--- src/rtl/rf_wb_pkg.sv ---
`default_nettype none
// ============================================================================
// Module  : rf_wb_pkg
// Brief   : Shared types and defaults for the register-file write-back path.
// Revision: 1.0 - initial release
// ============================================================================
package rf_wb_pkg;

  localparam int ADW_DEF = 5;
  localparam int DPW_DEF = 32;

  // One buffered write: destination register and the data to store there.
  typedef struct packed {
    logic [ADW_DEF-1:0] rd;
    logic [DPW_DEF-1:0] wd;
  } wb_entry_t;

  // Producer identity; LSU wins arbitration.
  typedef enum logic {
    SRC_ALU = 1'b0,
    SRC_LSU = 1'b1
  } wb_src_e;

endpackage : rf_wb_pkg
`default_nettype wire

--- src/rtl/rf_writeback_if.sv ---
`default_nettype none
// ============================================================================
// Module  : rf_writeback_if
// Brief   : Producer handshakes, register-file write port and hazard query
//           bundle for rf_writeback.
// Revision: 1.0 - initial release
// ============================================================================
interface rf_writeback_if
  import rf_wb_pkg::*;
#(
  parameter int ADW   = ADW_DEF,
  parameter int DPW   = DPW_DEF,
  parameter int DEPTH = 4
) ();

  // ALU producer
  logic                       alu_valid_i;
  logic                       alu_ready_o;
  logic [ADW-1:0]             alu_rd_i;
  logic [DPW-1:0]             alu_wd_i;
  // LSU producer
  logic                       lsu_valid_i;
  logic                       lsu_ready_o;
  logic [ADW-1:0]             lsu_rd_i;
  logic [DPW-1:0]             lsu_wd_i;
  // Register file write port
  logic                       we_o;
  logic [ADW-1:0]             addr_3_o;
  logic [DPW-1:0]             wd_3_o;
  // Hazard query
  logic [ADW-1:0]             rs1_i;
  logic [ADW-1:0]             rs2_i;
  logic                       rs1_pend_o;
  logic                       rs2_pend_o;
  // Status
  logic [$clog2(DEPTH+1)-1:0] count_o;
  logic                       empty_o;

  // Producer / issue side
  modport master (
    output alu_valid_i, alu_rd_i, alu_wd_i,
    output lsu_valid_i, lsu_rd_i, lsu_wd_i,
    output rs1_i, rs2_i,
    input  alu_ready_o, lsu_ready_o,
    input  we_o, addr_3_o, wd_3_o,
    input  rs1_pend_o, rs2_pend_o, count_o, empty_o
  );

  // Write-back block side
  modport slave (
    input  alu_valid_i, alu_rd_i, alu_wd_i,
    input  lsu_valid_i, lsu_rd_i, lsu_wd_i,
    input  rs1_i, rs2_i,
    output alu_ready_o, lsu_ready_o,
    output we_o, addr_3_o, wd_3_o,
    output rs1_pend_o, rs2_pend_o, count_o, empty_o
  );

endinterface : rf_writeback_if
`default_nettype wire

--- src/rtl/wb_fifo.sv ---
`default_nettype none
// ============================================================================
// Module  : wb_fifo
// Brief   : Synchronous in-order FIFO of write-back entries. Exposes per-slot
//           valid bits and destination registers for hazard comparison.
// Revision: 1.0 - initial release
// ============================================================================
module wb_fifo
  import rf_wb_pkg::*;
#(
  parameter int  DEPTH   = 4,
  parameter int  ADW     = ADW_DEF,
  parameter type ENTRY_T = wb_entry_t
) (
  input  logic                       clk_i,
  input  logic                       rst_i,
  input  logic                       push_i,
  input  ENTRY_T                     push_data_i,
  input  logic                       pop_i,
  output ENTRY_T                     head_o,
  output logic                       full_o,
  output logic                       empty_o,
  output logic [$clog2(DEPTH+1)-1:0] count_o,
  output logic [DEPTH-1:0]           ent_valid_o,
  output logic [ADW-1:0]             ent_rd_o [DEPTH]
);

  localparam int PW = $clog2(DEPTH);
  localparam int CW = $clog2(DEPTH+1);

  ENTRY_T          mem_q [DEPTH];
  ENTRY_T          mem_d [DEPTH];
  logic [PW-1:0]   wr_ptr_q, wr_ptr_d;
  logic [PW-1:0]   rd_ptr_q, rd_ptr_d;
  logic [CW-1:0]   count_q, count_d;
  logic [DEPTH-1:0] vld_q, vld_d;
  logic            do_push, do_pop;

  assign full_o      = (count_q == CW'(DEPTH));
  assign empty_o     = (count_q == '0);
  assign count_o     = count_q;
  assign ent_valid_o = vld_q;
  assign head_o      = mem_q[rd_ptr_q];

  // Slot destination registers for the pending-write compare
  always_comb begin
    for (int i = 0; i < DEPTH; i++) begin
      ent_rd_o[i] = mem_q[i].rd;
    end
  end

  // Next-state: pointers wrap naturally since DEPTH is a power of two
  always_comb begin
    do_push  = push_i && !full_o;
    do_pop   = pop_i && !empty_o;
    mem_d    = mem_q;
    wr_ptr_d = wr_ptr_q;
    rd_ptr_d = rd_ptr_q;
    count_d  = count_q;
    vld_d    = vld_q;
    if (do_pop) begin
      rd_ptr_d        = rd_ptr_q + 1'b1;
      vld_d[rd_ptr_q] = 1'b0;
    end
    if (do_push) begin
      mem_d[wr_ptr_q] = push_data_i;
      wr_ptr_d        = wr_ptr_q + 1'b1;
      vld_d[wr_ptr_q] = 1'b1;
    end
    unique case ({do_push, do_pop})
      2'b10:   count_d = count_q + 1'b1;
      2'b01:   count_d = count_q - 1'b1;
      default: count_d = count_q;
    endcase
  end

  // Control state register; reset empties the queue
  always_ff @(posedge clk_i) begin
    if (rst_i) begin
      wr_ptr_q <= '0;
      rd_ptr_q <= '0;
      count_q  <= '0;
      vld_q    <= '0;
    end else begin
      wr_ptr_q <= wr_ptr_d;
      rd_ptr_q <= rd_ptr_d;
      count_q  <= count_d;
      vld_q    <= vld_d;
    end
  end

  // Entry storage; contents are qualified by vld_q so no reset is needed
  always_ff @(posedge clk_i) begin
    mem_q <= mem_d;
  end

endmodule : wb_fifo
`default_nettype wire

--- src/rtl/rf_writeback.sv ---
`default_nettype none
// ============================================================================
// Module  : rf_writeback
// Brief   : Register-file write-side front end. Arbitrates ALU/LSU results
//           (LSU priority), drops x0 writes, buffers in order and drains one
//           write per clock through a registered output stage. Reports
//           pending writes for two hazard query registers.
// Revision: 1.0 - initial release
// ============================================================================
module rf_writeback
  import rf_wb_pkg::*;
#(
  parameter int ADW   = ADW_DEF,
  parameter int DPW   = DPW_DEF,
  parameter int DEPTH = 4
) (
  input  logic           clk_i,
  input  logic           rst_i,
  rf_writeback_if.slave  bus
);

  localparam int CW = $clog2(DEPTH+1);

  typedef struct packed {
    logic [ADW-1:0] rd;
    logic [DPW-1:0] wd;
  } entry_t;

  wb_src_e          src_sel;
  entry_t           in_entry;
  logic             full;
  logic             hs;
  logic             enq;
  logic [CW-1:0]    count;

  entry_t           fifo_head;
  logic             fifo_full, fifo_empty;
  logic             fifo_push, fifo_pop;
  logic [CW-1:0]    fifo_count;
  logic [DEPTH-1:0] ent_valid;
  logic [ADW-1:0]   ent_rd [DEPTH];

  logic             we_q, we_d;
  entry_t           out_q, out_d;

  logic             rs1_hit, rs2_hit;

  // Occupancy covers the buffered entries plus the one on the output stage
  assign count = fifo_count + CW'(we_q);
  assign full  = (count == CW'(DEPTH));

  // Fixed-priority arbitration and x0 filter; ready never looks at alu_valid_i
  always_comb begin
    bus.lsu_ready_o = !full;
    bus.alu_ready_o = !full && !bus.lsu_valid_i;
    src_sel         = bus.lsu_valid_i ? SRC_LSU : SRC_ALU;
    in_entry.rd     = bus.alu_rd_i;
    in_entry.wd     = bus.alu_wd_i;
    hs              = 1'b0;
    unique case (src_sel)
      SRC_LSU: begin
        in_entry.rd = bus.lsu_rd_i;
        in_entry.wd = bus.lsu_wd_i;
        hs          = bus.lsu_valid_i && !full;
      end
      default: begin
        hs          = bus.alu_valid_i && !full;
      end
    endcase
    enq = hs && (in_entry.rd != '0);
  end

  wb_fifo #(
    .DEPTH   (DEPTH),
    .ADW     (ADW),
    .ENTRY_T (entry_t)
  ) u_fifo (
    .clk_i       (clk_i),
    .rst_i       (rst_i),
    .push_i      (fifo_push),
    .push_data_i (in_entry),
    .pop_i       (fifo_pop),
    .head_o      (fifo_head),
    .full_o      (fifo_full),
    .empty_o     (fifo_empty),
    .count_o     (fifo_count),
    .ent_valid_o (ent_valid),
    .ent_rd_o    (ent_rd)
  );

  // Output stage drains every cycle, so it refills from the FIFO head when
  // entries are waiting, otherwise a new entry bypasses straight into it
  always_comb begin
    fifo_pop  = !fifo_empty;
    fifo_push = enq && !fifo_empty && !fifo_full;
    we_d      = enq || !fifo_empty;
    out_d     = out_q;
    if (!fifo_empty) begin
      out_d = fifo_head;
    end else if (enq) begin
      out_d = in_entry;
    end
  end

  // Output register; address/data hold their last value when idle
  always_ff @(posedge clk_i) begin
    if (rst_i) begin
      we_q  <= 1'b0;
      out_q <= '0;
    end else begin
      we_q  <= we_d;
      out_q <= out_d;
    end
  end

  // Pending-write compare against buffered slots and the output stage
  always_comb begin
    rs1_hit = we_q && (out_q.rd == bus.rs1_i);
    rs2_hit = we_q && (out_q.rd == bus.rs2_i);
    for (int i = 0; i < DEPTH; i++) begin
      if (ent_valid[i] && (ent_rd[i] == bus.rs1_i)) rs1_hit = 1'b1;
      if (ent_valid[i] && (ent_rd[i] == bus.rs2_i)) rs2_hit = 1'b1;
    end
    bus.rs1_pend_o = rs1_hit && (bus.rs1_i != '0);
    bus.rs2_pend_o = rs2_hit && (bus.rs2_i != '0);
  end

  assign bus.we_o     = we_q;
  assign bus.addr_3_o = out_q.rd;
  assign bus.wd_3_o   = out_q.wd;
  assign bus.count_o  = count;
  assign bus.empty_o  = (count == '0);

endmodule : rf_writeback
`default_nettype wire

--- src/flat_wrapper.sv ---
// flat-port wrapper written by rule: the top's interface ports become plain ports
module rf_writeback_flat import rf_wb_pkg::*;
#(
  parameter int ADW   = ADW_DEF,
  parameter int DPW   = DPW_DEF,
  parameter int DEPTH = 4
)
  (clk_i, rst_i, bus_alu_valid_i, bus_alu_rd_i, bus_alu_wd_i, bus_lsu_valid_i, bus_lsu_rd_i, bus_lsu_wd_i, bus_rs1_i, bus_rs2_i, bus_alu_ready_o, bus_lsu_ready_o, bus_we_o, bus_addr_3_o, bus_wd_3_o, bus_rs1_pend_o, bus_rs2_pend_o, bus_count_o, bus_empty_o);
  rf_writeback_if #(.ADW(ADW), .DPW(DPW), .DEPTH(DEPTH)) bus_i ();
  input  logic clk_i;
  input  logic rst_i;
  input wire logic [$bits(bus_i.alu_valid_i)-1:0] bus_alu_valid_i;
  input wire logic [$bits(bus_i.alu_rd_i)-1:0] bus_alu_rd_i;
  input wire logic [$bits(bus_i.alu_wd_i)-1:0] bus_alu_wd_i;
  input wire logic [$bits(bus_i.lsu_valid_i)-1:0] bus_lsu_valid_i;
  input wire logic [$bits(bus_i.lsu_rd_i)-1:0] bus_lsu_rd_i;
  input wire logic [$bits(bus_i.lsu_wd_i)-1:0] bus_lsu_wd_i;
  input wire logic [$bits(bus_i.rs1_i)-1:0] bus_rs1_i;
  input wire logic [$bits(bus_i.rs2_i)-1:0] bus_rs2_i;
  output wire logic [$bits(bus_i.alu_ready_o)-1:0] bus_alu_ready_o;
  output wire logic [$bits(bus_i.lsu_ready_o)-1:0] bus_lsu_ready_o;
  output wire logic [$bits(bus_i.we_o)-1:0] bus_we_o;
  output wire logic [$bits(bus_i.addr_3_o)-1:0] bus_addr_3_o;
  output wire logic [$bits(bus_i.wd_3_o)-1:0] bus_wd_3_o;
  output wire logic [$bits(bus_i.rs1_pend_o)-1:0] bus_rs1_pend_o;
  output wire logic [$bits(bus_i.rs2_pend_o)-1:0] bus_rs2_pend_o;
  output wire logic [$bits(bus_i.count_o)-1:0] bus_count_o;
  output wire logic [$bits(bus_i.empty_o)-1:0] bus_empty_o;
  assign bus_i.alu_valid_i = bus_alu_valid_i;
  assign bus_i.alu_rd_i = bus_alu_rd_i;
  assign bus_i.alu_wd_i = bus_alu_wd_i;
  assign bus_i.lsu_valid_i = bus_lsu_valid_i;
  assign bus_i.lsu_rd_i = bus_lsu_rd_i;
  assign bus_i.lsu_wd_i = bus_lsu_wd_i;
  assign bus_i.rs1_i = bus_rs1_i;
  assign bus_i.rs2_i = bus_rs2_i;
  assign bus_alu_ready_o = bus_i.alu_ready_o;
  assign bus_lsu_ready_o = bus_i.lsu_ready_o;
  assign bus_we_o = bus_i.we_o;
  assign bus_addr_3_o = bus_i.addr_3_o;
  assign bus_wd_3_o = bus_i.wd_3_o;
  assign bus_rs1_pend_o = bus_i.rs1_pend_o;
  assign bus_rs2_pend_o = bus_i.rs2_pend_o;
  assign bus_count_o = bus_i.count_o;
  assign bus_empty_o = bus_i.empty_o;
  rf_writeback #(.ADW(ADW), .DPW(DPW), .DEPTH(DEPTH)) u_core (.clk_i(clk_i), .rst_i(rst_i), .bus(bus_i));
endmodule
--- config.mk ---
export PLATFORM = ihp-sg13g2
export DESIGN_NAME = rf_writeback_flat
export DESIGN_NICKNAME = d
export VERILOG_FILES = /design/src/rtl/rf_wb_pkg.sv /design/src/rtl/rf_writeback_if.sv /design/src/rtl/wb_fifo.sv /design/src/rtl/rf_writeback.sv /design/src/flat_wrapper.sv
export SDC_FILE = /design/constraint.sdc
export NUM_CORES = 1
export LEC_CHECK = 0
export BUFFER_PORTS_ARGS = -buffer_cell sg13g2_buf_2
export CAP_MARGIN = 20
export CORE_ASPECT_RATIO = 1.4
export CORE_MARGIN = 20
export CORE_UTILIZATION = 58
export CTS_CLUSTER_DIAMETER = 40
export DETAILED_ROUTE_END_ITERATION = 12
export PLACE_DENSITY = 0.82
export SETUP_SLACK_MARGIN = 0.5
export SYNTH_ARGS = -nofsm -noshare
export SYNTH_HDL_FRONTEND = slang
export SYNTH_SLANG_ARGS = --single-unit
--- constraint.sdc ---
create_clock -name clk_i -period 1.5 [get_ports clk_i]
set_input_delay 0.075 -clock clk_i [delete_from_list [all_inputs] [get_ports clk_i]]
set_output_delay 0.075 -clock clk_i [all_outputs]
set_load 0.02 [all_outputs]
-- After elaboration in Yosys (flattened, before gate mapping)
Cells that the tools add are included.
- bits in registers: 197
- bits of input ports: 88
- output and inout port bits: 46
- magnitude comparators: 7
- bitwise operators: 5
- add/subtract/negate cells: 5
- reductions and logical operators: 33
- multiplexer cells: 26
- equal/unequal tests: 15
- operators by type and width (kind ; count):
    $mux W37 ; 6
    $bwmux W148 ; 1
    $bmux W37 S2 ; 1
    $demux W37 S2 ; 1
    $eq A5 B5 Y1 ; 10
    $logic_and A1 B1 Y1 ; 22
    $reduce_bool A5 Y1 ; 3
    $mux W1 ; 12
    $mux W4 ; 2
    $eq A3 B3 Y1 const B ; 2
    $ge A3 B3 Y1 const B ; 2
    $logic_not A3 Y1 ; 2
    $lt A2 B3 Y1 const B ; 2
    $not A2 Y3 ; 2
    $pmux W3 S2 ; 1
    $add A2 B1 Y2 const B ; 2
    $and A4 B4 Y4 ; 1
    $demux W1 S2 ; 2
    $ge A2 B1 Y1 const B ; 2
    $logic_not A1 Y1 ; 4
    $not A4 Y4 ; 1
    $or A4 B4 Y4 ; 1
    $add A3 B1 Y3 ; 1
    $add A3 B1 Y3 const B ; 1
    7 further kinds ; 7

-- Longest topological paths before layout
Gate-level depths: netlist of the first run.
- word-level depth: 11
- mapped depth: 10
- mapped depth without buffers: 5

-- Hierarchy
A second synthesis of the first run with hierarchy kept.
- cells, all modules: 858
- area total of the unflattened synthesis: 18778.9 um^2
- modules (own cells, without submodules) (module ; cells each ; area each (um^2) ; instances):
    wb_fifo ; 459 ; 13250.5 ; 1
    rf_writeback ; 399 ; 5528.3 ; 1

-- Worst setup path after synthesis of the first run
OpenSTA, ideal clock, no wires.
- path type: register to register
- start: register u_core.we_q (netlist: u_core.bus.we_o)
- end: register u_core.out_q, in the netlist u_core.bus.wd_3_o[21]
- setup slack: 0.178 ns
- cell stages (with the launch flop): 10
- clock period less this slack: 1.322 ns
- arrival: 1.195 ns
- data required time: 1.372 ns
- cells stage by stage: dfrbpq_1 buf_2 and3_1 a22oi_1 and3_1 buf_2 buf_8 buf_4 nor2_1 o21ai_1
- cells in the longest elaborated chain, start to end: 7
- RTL lines (element ; line ; source):
    from (decl) ; rf_writeback.sv:43 ; logic we_q, we_d;
    from (signal assigned) ; rf_writeback.sv:111 ; we_q <= we_d;
    $add A3 B1 Y3 (*) ; rf_writeback.sv:49 ; assign count = fifo_count + CW'(we_q);
    $eq A3 B3 Y1 (*) ; rf_writeback.sv:50 ; assign full = (count == CW'(DEPTH));
    $logic_not A1 Y1 (*) ; -- ;
    named net bus_lsu_ready_o ; flat_wrapper.sv:21 ; output wire logic [$bits(bus_i.lsu_ready_o)-1:0] bus_lsu_ready_o;
    $logic_and A1 B1 Y1 (on tied branches) ; rf_writeback.sv:67, rf_writeback.sv:64 ;
    $mux W1 (*) ; rf_writeback.sv:60 ; unique case (src_sel)
    $logic_and A1 B1 Y1 (*) ; rf_writeback.sv:70 ; enq = hs && (in_entry.rd != '0);
    $ne A2 B1 Y1 (no source line) (*) ; -- ;
    to (signal assigned) ; rf_writeback.sv:112 ; out_q <= out_d;
    to (decl) ; rf_writeback.sv:44 ; entry_t out_q, out_d;
Mark *: on every way through the listed nets, which the timed path passes. The rest lies on a longest branch.
A chain may end at the register's enable or synchronous reset.

-- Worst setup path after layout of the first run
- start: register u_core.u_fifo.mem_q, in the netlist u_core.u_fifo.ent_rd_o[15]
- end: output port bus_rs2_pend_o
- cells in the longest elaborated chain, start to end: 7
- RTL lines (element ; line ; source):
    from (decl) ; wb_fifo.sv:31 ; ENTRY_T mem_q [DEPTH];
    from (signal assigned) ; wb_fifo.sv:94 ; mem_q <= mem_d;
    $eq A5 B5 Y1 ; rf_writeback.sv:122 ; if (ent_valid[i] && (ent_rd[i] == bus.rs2_i)) rs2_hit = 1'b1;
    $logic_and A1 B1 Y1 ; rf_writeback.sv:122 ;
    $mux W1 (4 in series) ; rf_writeback.sv:122 ;
    $logic_and A1 B1 Y1 ; rf_writeback.sv:125 ; bus.rs2_pend_o = rs2_hit && (bus.rs2_i != '0);
    to (decl) ; flat_wrapper.sv:26 ; output wire logic [$bits(bus_i.rs2_pend_o)-1:0] bus_rs2_pend_o;
Every way passes these cells.

==> impl.org, run 1 <==
** Routing
- The final route contains 7242 vias.
- After detailed routing, the Metal4 layer carries 1.479 mm of wire.
- After detailed routing, the average wire length per cell comes to 31.05 um.
- Metal3 wirelength from detailed routing :: 15.13 mm
- Sum of routed wire segments on Metal2 :: 21.66 mm
- After the first detailed-routing iteration, the DRC count stood at 368.
- Number of iterations in the first detailed-routing pass :: 5
- Final wirelength :: 38.29 mm
- Post-detailed-route via-to-cell ratio :: 5.873
- For this run, design rule violations remaining after detail routing come to 0.
- Post-route antenna net violation count :: 0

** Placement
- HPWL after DPL :: 27.01 mm
- Number of port buffers :: 133
- Final GP Congestion :: 0.5544

** STA
- Worst-case headroom to the max-slew limit :: 87.93%
- On the final layout, the worst clock skew is 6.375 ps.
- Upper clock frequency limit :: 729.5 MHz
- Pins over their fanout limit :: 1
- Setup repair after global routing could not meet its margin everywhere.
- Fin. max-slew vios :: 0
- The worst path needs 1371 ps of the cycle, external delays included.
- The hold violation count in the final report is 0.
- Adding up every negative setup slack in the final design gives 0 ps.
- Setup violations remaining at the end of the flow were counted as 0.
- Worst Hold Margin :: 60.38 ps
- Worst slew pin tran :: 302.8 ps
- Ratio of final minimum period to clock period :: 91.38%

** Logic synthesis
- The synthesized design contains 197 register bits.
- Yosys cell types :: 27
- The most used flip-flop cell after synthesis is dfrbpq_1.
- For this run, the number of Yosys warnings is 1.
- After synthesis, flip-flops and latches occupy 52.65% of the total area.
- The share of synthesized area in the top cell type comes to 52.65%.
- A synthesized cell averages 23.62 um^2.
- Summed instance area of the synthesized netlist :: 0.01833 mm^2
- After synthesis, the most frequently instantiated cells are dfrbpq_1, mux2_1, o21ai_1.
- Most used standard cell by instance count after synthesis :: dfrbpq_1
- Post-synthesis cell type with the largest combined area :: dfrbpq_1
- The cell count after synthesis came out at 776.
- After synthesis, the cell types taking the most area are dfrbpq_1, mux2_1, mux4_1.

** Global routing
- Global routing consumed, over all layers together, 10.58% of the routing resources.
- Antenna violations before repair :: 0
- Maximum number of pins on one net before global-route repair :: 17
- Vias in the first global route :: 7550
- Global-route wire length before repair :: 56.40 mm
- For this run the aggregate overflow at the end of global routing stands at 0.

** Worst setup path
- In this run the critical register-to-register path is launched from u_core.u_fifo.count_o[0].
- Of all nets on the critical path, the largest fanout is 4.
- STA classifies the critical path startpoint as a register.
- Length in cells of the worst reg-to-reg path :: 10
- Kind of end point of the critical path :: output port
- The setup check on the worst reg-to-reg path leaves a slack of 200 ps.
- The worst register-to-register path ends at u_core.bus.wd_3_o[11].
- At the worst endpoint, the required time is 1420 ps.
- Arrival time of data at the critical path endpoint :: 1300 ps
- Endpoint of the worst setup timing path :: bus_rs2_pend_o
- The most critical setup path has its startpoint at u_core.u_fifo.ent_rd_o[15].
- Type of the worst setup path :: reg -> out

** Power
- In this run, the clock network consumes 33.3% of the power.
- Power spent charging and discharging nets :: 2.447 mW
- Combinational logic burns 9.8% of the power.
- Sequential share of power :: 56.9%
- The analysis attributes to cell leakage a power of 620.1 nW.
- Net Sw Frac :: 17.06%
- Cell area power density :: 589.1 mW/mm^2
- Int Power :: 11.90 mW
- Maximum VDD drop :: 9.603 mV

** Floorplan
- Core region area :: 0.03057 mm^2
- Overall die height :: 250.3 um
- The initialized floorplan defines 54 standard-cell rows.
- In this run the horizontal extent of the chip is 190.2 um.
- Effective utilization at floorplan :: 59.96%
- Tapcells inserted :: 0
- Area enclosed by the die boundary :: 0.04762 mm^2
- Top-level port count :: 134

** Layout
- Layout area overhead :: 32.86%
- The number of antenna diodes in the final layout is 0.
- Share of cells above drive strength 1 :: 27.49%
- Number of nets in the final layout :: 1318
- Core utilization of the finished layout :: 79.67%

** Clock tree
- Clock-pin slew was measured on the worst setup and hold paths at 30 ps.
- Clock latency at the later pin of the worst-skew pair :: 370 ps
- Clock root cell :: buf_8
- TritonCTS built the clock tree.
- H-tree Lvls :: 5
- Sinks on the clock net :: 197
- Max Root-Sink Buffers :: 3
- CTS Buf Count :: 49

** Min path
- Along the worst hold path, the cell count comes to 3.
- The tightest min-delay check is of the in -> reg type.

** Status
- The final reports fail on fanout limit.
- Result of the run :: finished with violations

** Job
- The tool flagged a number of max-cap violations equal to 0.
-- layout make-up --
class	instances	area, um^2
repair buffers	277	3930
inverters	6	34.47
clock buffers	49	1504
flip-flops and latches	197	9698
fillers	1055	6216
multi-input cells	502	7729
tie cells	197	1430
clock inverters	5	27.22
-- worst min path at each step --
stage                      from                         to  slack [ps]
2_1_floorplan             rst_i   u_core.u_fifo.count_o[2]         130
3_3_place_gp              rst_i  u_core.u_fifo.rd_ptr_q[0]         290
3_5_place_dp              rst_i  u_core.u_fifo.rd_ptr_q[0]         290
4_1_cts        bus_lsu_wd_i[25]    u_core.u_fifo.mem_q[25]          40
5_1_grt        bus_lsu_wd_i[25]    u_core.u_fifo.mem_q[25]          30
6_report       bus_alu_wd_i[17]    u_core.u_fifo.mem_q[54]          60
-- routing by layer --
| metal | GRT usage (%) | up-vias | part of all wire (%) |
|---|---|---|---|
| Metal5 | 0 | - | 0.050 |
| Metal4 | 0.5373 | 2 | 3.9 |
| Metal3 | 15.05 | 213 | 40 |
| Metal2 | 28.37 | 3339 | 57 |
| Metal1 | - | 3688 | - |
-- flip-flops by register name, summed over array words and instances (netlist names) --
signal,cells
u_core.u_fifo.count_o,3
u_core.u_fifo.ent_valid_o,4
u_core.u_fifo.ent_rd_o,20
u_core.bus.we_o,1
u_core.u_fifo.mem_q,128
u_core.bus.addr_3_o,5
u_core.u_fifo.rd_ptr_q,2
u_core.u_fifo.wr_ptr_q,2
u_core.bus.wd_3_o,32
-- worst max-delay path: stages (launching register included) --
cell and delay (ps):
dfrbpq_2 200, xor2_1 120, nor4_2 180, nand3_1 110
and3_1 100, a22oi_1 90, buf_2 130
-- what timing repair did --
item,in CTS,in global routing
pin swaps,38,25
resized for setup,145,36
hold buffers,2,0
endpoints found under the hold margin,4,0
setup buffers,47,12
endpoints found under the setup margin,202,204
-- cells by family after synthesis --
family	Yosys count	share of synthesized area, %
other	1	0.03960
and+or+nand+nor	132	5.979
buffers and inverters	76	6.306
xor gates and xnor gates	55	4.356
DFF	197	52.65
muxes	222	26.00
AOI/OAI and AO/OA	93	4.662
-- metrics by stage --
stage	instance area, um^2	setup slack, ps	instances	power (mW)
6_report	24350	129.3	1233	14.35
5_1_grt	24350	22.30	1233	14.71
4_1_cts	23890	144.1	1221	14.28
3_5_place_dp	20800	4.344	1118	9.404
3_3_place_gp	20800	12.78	1118	9.353
2_1_floorplan	19990	255.7	972	9.023
-- power by group through the flow --
stage / registers, mW / logic (mW) / clock network, mW
2_1_floorplan: 8.14 / 0.882 / 0
3_3_place_gp: 8.18 / 1.18 / 0
5_1_grt: 8.19 / 1.51 / 5.01
6_report: 8.16 / 1.41 / 4.78
4_1_cts: 8.15 / 1.34 / 4.79
3_5_place_dp: 8.20 / 1.21 / 0
-- placed cells by master, fill, tap and decap left out, types with 14 or more instances in the layout --
cell type,instances
nand3_1,15
o21ai_1,80
nor2_1,30
xnor2_1,14
dfrbpq_2,26
xor2_1,41
tiehi,197
buf_1,49
nand2_1,39
buf_8,72
mux4_1,37
dfrbpq_1,171
buf_2,153
mux2_1,185
buf_16,40
No activity file was read; power rests on OpenSTA's default activity.
==> run 2: changes to the inputs <==
==> constraint.sdc (replaced) <==
create_clock -name clk_i -period 1.5 [get_ports clk_i]
set_input_delay 0.15 -clock clk_i [delete_from_list [all_inputs] [get_ports clk_i]]
set_output_delay 0.15 -clock clk_i [all_outputs]
set_load 0.02 [all_outputs]
==> run 2 against run 1 <==
Largest cell class unchanged. Final cell count fell by 1.1%. Critical path type unchanged. Non-clock buffer count fell by 16. Critical path depth did not move. Largest power group unchanged. Fmax fell by 7.5%. Clock skew rose by 5.6 ps. Combinational power barely moved. The flow still finishes with violations (fanout limit). Via count rose by 2.2%.
==> impl.org, run 2 (same netlist as run 1, synthesis figures left out) <==
** Status
- Result of the run :: finished with violations
- Violations in the final reports :: fanout limit

** Layout
- u_core.u_fifo.mem_q holds more flip-flops than any other register.
- The number of standard cells in the final layout excluding fillers came to 1219 (-1.1%).
- Max FFs per register :: 128 (unchanged)
- Sequential cell area :: 0.009683 mm^2 (-0.15%)
- Leaving out fill and tap cells, the most frequent cell in the layout is tiehi.
- Layout area overhead :: 33.75%
- The library cells used most frequently in the layout, excluding fill and tap cells, are tiehi, mux2_1, dfrbpq_1.
- The finished layout cell area was 0.02451 mm^2 (+0.66%).
- Area of the multi-input gates :: 0.007708 mm^2 (-0.28%)
- The utilization after layout is 80.19% (+0.53 points).
- The fraction of final layout cells with drive strength greater than 1 came to 26.83% (-0.67 points).
- Number of nets in the final layout :: 1302 (-1.2%)
- The number of antenna repair diodes came to 0 (unchanged).
- FILL cells :: 1013 (-4.0%)

** Global routing
- Global-route wire length before repair :: 58.01 mm (+2.9%)
- Combined global-route utilization of all metal layers :: 10.74% (+0.16 points)
- Vias in the first global route :: 7642 (+1.2%)
- Total global routing overflow :: 0 (unchanged)
- The initial antenna violation count came to 0 (unchanged).
- The largest net degree at the start of global routing is 17 (unchanged).

** Placement
- The half-perimeter wire length of the detailed placement result came to 26.37 mm (-2.4%).
- Final GP Congestion :: 0.5532 (-0.22%)
- The worst slack at placement is 24.83 ps (+20.48 ps).
- The number of port buffers was 133 (unchanged).
- The cell count after placement is 1118 (unchanged).
- Post-Place Cell Area :: 0.02096 mm^2 (+0.75%)

** Power
- The leakage power total was 622.0 nW (+0.30%).
- Maximum VDD drop :: 9.492 mV (-1.2%)
- The final total power is 14.42 mW (+0.54%).
- The power per cell area was 588.3 mW/mm^2 (-0.12%).

** Floorplan
- Core region area :: 0.03057 mm^2 (unchanged)
- The starting density of the core is 59.96% (unchanged).
- Overall die height :: 250.3 um (unchanged)
- The width of the die was 190.2 um (unchanged).
- The number of top-level pins came to 134 (unchanged).
- Area enclosed by the die boundary :: 0.04762 mm^2 (unchanged)
- The number of rows in the core area was 54 (unchanged).
- Tapcells inserted :: 0 (unchanged)

** Clock tree
- The total number of clock tree sinks came to 197 (unchanged).
- The tree is rooted in a buf_8.
- The number of H-tree levels is 5 (unchanged).
- Clock edge transition at the registers on the reported setup and hold paths :: 30 ps (about the same)
- Max Root-Sink Buffers :: 3 (unchanged)
- CTS Buf Count :: 49 (unchanged)
- Clock tree from TritonCTS :: done
- The clock latency of the later-clocked register in the worst-skew pair is 380 ps (about the same).

** Worst setup path
- Worst path required time :: 1350 ps (-70 ps)
- The critical path goes through xor2_1 > nor4_2 > nand3_1 > and3_1 > a22oi_1 > buf_2.
- The arrival time reported for the critical path endpoint was 1330 ps (+30 ps).
- FF-to-FF setup slack :: 60 ps (-140 ps)
- Slowest cell on the critical path :: dfrbpq_1
- Sort of element at the start of the critical path :: register
- STA classifies the critical path endpoint as an output port.
- Type of the worst setup path :: reg -> out
- Crit path largest cell delay :: 250 ps (+50 ps)
- The largest driver fanout on the critical path came to 4 (unchanged).

** Routing
- The mean number of vias per cell is 6.072 (+3.4%).
- The number of design rule violations left after detail routing came to 0 (unchanged).
- Via total after detailed routing :: 7402 (+2.2%)
- The routed wire length per instance was 33.06 um (+6.5%).
- The post-detailed-routing wire length came to 40.30 mm (+5.3%).
- The routed length on Metal4 came to 2.069 mm (+40%).
- Post-route antenna net violation count :: 0 (unchanged)
- Metal3 wirelength from detailed routing :: 16.37 mm (+8.2%)
- The detailed-routing iteration count for the pre-antenna-repair pass was 4 (-1).
- Violation count after the first detailed-route iteration :: 496 (+35%)
- Sum of routed wire segments on Metal2 :: 21.86 mm (+0.91%)

** STA
- Minimum setup slack in the final design :: 18.73 ps (-110.5 ps)
- The total of endpoints with negative setup slack in the final report was 0 (unchanged).
- The minimum hold slack is 128.3 ps (+67.90 ps).
- Fin. max-slew vios :: 0 (unchanged)
- The transition time at the pin with the least slew margin is 286.8 ps (-15.93 ps).
- Setup repair after global routing could not meet its margin everywhere.
- Pins over their fanout limit :: 1 (unchanged)
- The clock period minus final worst setup slack came to 1481 ps (+110.5 ps).
- The post-route setup TNS is 0 ps (unchanged).
- The post-route fraction of the period consumed by the critical path came to 98.75% (+7.4 points).
- The headroom to the max-slew limit came to 88.56% (+0.64 points).
- The maximum clock rate was 675.1 MHz (-7.5%).
- Final hold violation count :: 0 (unchanged)
- Final worst clock skew :: 11.96 ps (+5.586 ps)

** Job
- Max cap viols :: 0 (unchanged)

** Min path
- Hold Crit Class :: in -> reg
[run 2: cell types whose count changed in the layout (fill, tap and decap cells not counted), sizes merged]
cell         previous run  this run
dlygate4sd3             2         1
buf                   324       311
[run 2: layer usage]
metal	global-route usage [%]	part of all wire [%]
Metal5	0	0
Metal4	0.3205	5.1
Metal3	15.76	41
Metal2	28.39	54
[run 2: worst paths after layout]
| check | startpoint | endpoint | cells after the start |
|---|---|---|---|
| setup / recovery | u_core.u_fifo.ent_rd_o[10] | bus_rs1_pend_o | 6 |
| hold / removal | rst_i | u_core.u_fifo.ent_valid_o[0] | 3 |
| setup reg to reg | u_core.u_fifo.count_o[0] | u_core.u_fifo.mem_q[23] | 9 |
| hold reg to reg | u_core.u_fifo.mem_q[137] | u_core.u_fifo.mem_q[137] | 1 |
[run 2: area by class of cell]
cell class                      instances  share of cell area [%]
Tie cell                              197                   5.832
Multi-Input combinational cell        502                   31.44
Clock inverter                          5                  0.1110
Timing Repair Buffer                  261                   16.78
Inverter                                6                  0.1406
Clock buffer                           51                   6.195
Sequential cell                       197                   39.50
[run 2: power breakdown]
group	switching, mW	internal [mW]
logic	0.597	0.819
clock network	1.66	3.19
registers	0.272	7.89
[run 2: timing repair]
action / CTS / global route
hold endpoints to repair: 5 / 0
setup buffers: 37 / 7
setup endpoints to repair: 202 / 204
hold buffers: 1 / 0
resized for setup: 116 / 53
pin swaps: 35 / 33
[run 2: critical path, delay by kind of cell, from the launching register on]
family	cells	cell delay [ps]
XOR/XNOR	1	140
AND/OR/NAND/NOR	3	370
buffers and inverters	1	120
AO/OA/AOI/OAI	1	80
flip-flops	1	250
==> run 3: changes to the inputs <==
--- a/config.mk
+++ b/config.mk
@@ -12,7 +12,7 @@
 export CORE_UTILIZATION = 58
 export CTS_CLUSTER_DIAMETER = 40
 export DETAILED_ROUTE_END_ITERATION = 12
-export PLACE_DENSITY = 0.82
+export PLACE_DENSITY = 0.93
 export SETUP_SLACK_MARGIN = 0.5
 export SYNTH_ARGS = -nofsm -noshare
 export SYNTH_HDL_FRONTEND = slang
==> run 3 against run 2 <==
The flow finishes with violations (fanout limit, setup timing). Worst setup slack got worse by 160 ps. Final cell count rose by 1.2%. Clock skew rose by 4.8 ps. Hold slack improved by 18 ps. Clock power rose by 2%. Sequential share of layout area fell by 0.69 points. Sequential power rose by 0.6%. Sequential cell count did not move. Via count rose by 16%. Register-to-register slack barely moved. Critical path depth did not move. Combinational power rose by 13%. Critical path type unchanged. Highest routed layer is now Metal5.
==> impl.org, run 3 (same netlist as run 1, synthesis figures left out) <==
** Floorplan
- The floorplan die height was 250.3 um (unchanged).
- The die area is 0.04762 mm^2 (unchanged).
- The number of rows in the core area was 54 (unchanged).
- The core region area came to 0.03057 mm^2 (unchanged).
- Tapcells inserted :: 0 (unchanged)
- The starting density of the core came to 59.96% (unchanged).
- Top-level port count :: 134 (unchanged)
- The width of the die was 190.2 um (unchanged).

** Worst setup path
- The worst setup path is launched from a register.
- The worst setup path is of the reg -> out kind.
- Kind of end point of the critical path :: output port
- The arrival time reported for the critical path endpoint is 1490 ps (+160 ps).
- Setup crit start :: u_core.u_fifo.ent_rd_o[5]
- Worst-path fanout max :: 4 (unchanged)
- Critical R2R Launch :: u_core.u_fifo.count_o[1]
- Crit path largest cell delay :: 250 ps (about the same)
- Worst path required time :: 1350 ps (about the same)
- Among all stages on the critical path, the largest delay is contributed by nor4_1.
- Traced cell by cell, the critical path runs through xor2_1 > nor4_1 > nand3_1 > and3_1 > a22oi_1 > buf_2.

** Layout
- Top library cells by usage in the layout, fill and taps aside :: tiehi, mux2_1, dfrbpq_1
- Sequential cell area :: 0.009700 mm^2 (+0.17%)
- Leading cell type in the layout, fill and taps excluded :: tiehi
- Diodes inserted :: 0 (unchanged)
- Number of nets in the final layout :: 1317 (+1.2%)
- Counting flops per register, the top entry is u_core.u_fifo.mem_q.
- FILL cells :: 896 (-12%)
- Layout area overhead :: 36.35%
- The number of flip-flops in the largest register was 128 (unchanged).
- Area of the multi-input gates :: 0.007702 mm^2 (about the same)
- The fraction of final layout cells with drive strength greater than 1 came to 27.71% (+0.89 points).

** STA
- The clock period minus final worst setup slack came to 1639 ps (+157.6 ps).
- Sum Neg Setup Slack :: -217.5 ps (-217.5 ps)
- The headroom to the max-slew limit came to 84.30% (-4.3 points).
- Upper clock frequency limit :: 610.2 MHz (-9.6%)
- Final hold violation count :: 0 (unchanged)
- The post-route fraction of the period consumed by the critical path is 109.3% (+11 points).
- Pins over their fanout limit :: 1 (unchanged)
- Worst slew pin tran :: 393.6 ps (+106.8 ps)
- Unrepaired setup endpoints after global routing :: true
- The largest clock skew in the final design was 16.81 ps (+4.850 ps).
- The max-slew violation count was 0 (unchanged).
- The final worst-path setup slack is -138.8 ps (-157.6 ps).
- The total of endpoints with negative setup slack in the final report was 2 (+2).
- The minimum hold slack was 146.2 ps (+17.89 ps).

** Min path
- Min-delay src :: bus_alu_wd_i[15]
- In this run the worst hold path is classified as in -> reg.

** Placement
- Number of port buffers :: 133 (unchanged)
- The final RePlAce weighted congestion was 0.5503 (-0.52%).
- The half-perimeter wire length of the detailed placement result is 27.19 mm (+3.1%).
- Setup slack after placement :: -13.67 ps (-38.50 ps)

** Clock tree
- The deepest clock path buffer count came to 3 (unchanged).
- Clock root cell :: buf_8
- The clock buffer count from CTS was 49 (unchanged).
- The clock-pin slew on the worst setup and hold paths is 30 ps (about the same).
- Clock latency at the later pin of the worst-skew pair :: 380 ps (about the same)
- The number of H-tree levels was 5 (unchanged).
- TritonCTS built the clock tree.
- Sinks on the clock net :: 197 (unchanged)

** Global routing
- The number of global-route vias before repair came to 8050 (+5.3%).
- The global-route wire length before repair is 66.46 mm (+15%).
- Antenna violations before repair :: 0 (unchanged)
- Maximum number of pins on one net before global-route repair :: 17 (unchanged)
- The all-layer global routing usage was 12.70% (+2.0 points).
- Total global routing overflow :: 0 (unchanged)

** Job
- Max cap viols :: 0 (unchanged)

** Routing
- Final wirelength :: 51.34 mm (+27%)
- Post-route antenna net violation count :: 0 (unchanged)
- Number of iterations in the first detailed-routing pass :: 5 (+1)
- The mean number of vias per cell came to 6.975 (+15%).
- The routed wire length per instance was 41.60 um (+26%).
- DRC violations left :: 0 (unchanged)
- Violation count after the first detailed-route iteration :: 769 (+55%)
- The count of vias placed by the detailed router came to 8607 (+16%).

** Status
- Result of the run :: finished with violations
- Violations in the final reports :: fanout limit, setup timing

** Power
- The worst voltage drop across the vdd grid came to 10.83 mV (+14%).
- Leakage power figure :: 624.4 nW (+0.39%)
- Cell area power density :: 591.1 mW/mm^2 (+0.48%)
==> run 3: worst paths after layout <==
kind                              end  slack, ps  cells after the start
max reg2reg      u_core.bus.wd_3_o[0]         50                     12
min           u_core.u_fifo.mem_q[89]        150                      3
max                    bus_rs1_pend_o       -140                      6
min reg2reg  u_core.u_fifo.mem_q[128]        320                      1
==> run 3: metal layers <==
layer | track usage, % | up-vias | wire [um]
Metal5 | 0 | - | 55
Metal1 | - | 3688 | -
Metal4 | 1.753 | 5 | 5795
Metal2 | 35.18 | 4230 | 26390
Metal3 | 16.35 | 684 | 19100
==> run 3: cell type report <==
cell class | instances | share of cell area [%]
multi-input cells | 502 | 30.82
inverters | 6 | 0.1379
tie cells | 197 | 5.721
repair buffers | 276 | 18.32
clock inverters | 5 | 0.1089
flip-flops and latches | 197 | 38.81
clock buffers | 51 | 6.077
==> run 3: report_power, final <==
group | switching (mW) | total (mW) | internal, mW
combinational | 0.732 | 1.60 | 0.870
clock | 1.77 | 4.96 | 3.19
sequential | 0.319 | 8.21 | 7.89
==> run 3: stage by stage <==
| step | utilization (%) | instances | instance area (um^2) | power (mW) |
|---|---|---|---|---|
| detailed placement | 68.29 | 1114 | 20880 | 9.419 |
| global route | 81.75 | 1234 | 24990 | 15.05 |
| global placement | 68.29 | 1114 | 20880 | 9.343 |
| finish | 81.75 | 1234 | 24990 | 14.77 |
| CTS | 78.28 | 1213 | 23930 | 14.32 |
| floorplan | - | 972 | 20050 | 9.032 |
==> run 3: what timing repair did <==
action / 4_1_cts / 5_1_grt
setup buffers: 42 / 21
pin swaps: 34 / 37
hold buffers: 1 / 0
endpoints found under the hold margin: 4 / 0
resized for setup: 135 / 70
endpoints found under the setup margin: 201 / 206
==> run 3: worst max-delay path, delay by kind of cell (launching register included) <==
kind / cells / cell delay [ps]
compound gates: 1 / 90
xor+xnor: 1 / 130
buf+inv: 1 / 120
simple gates: 3 / 560
flops: 1 / 210
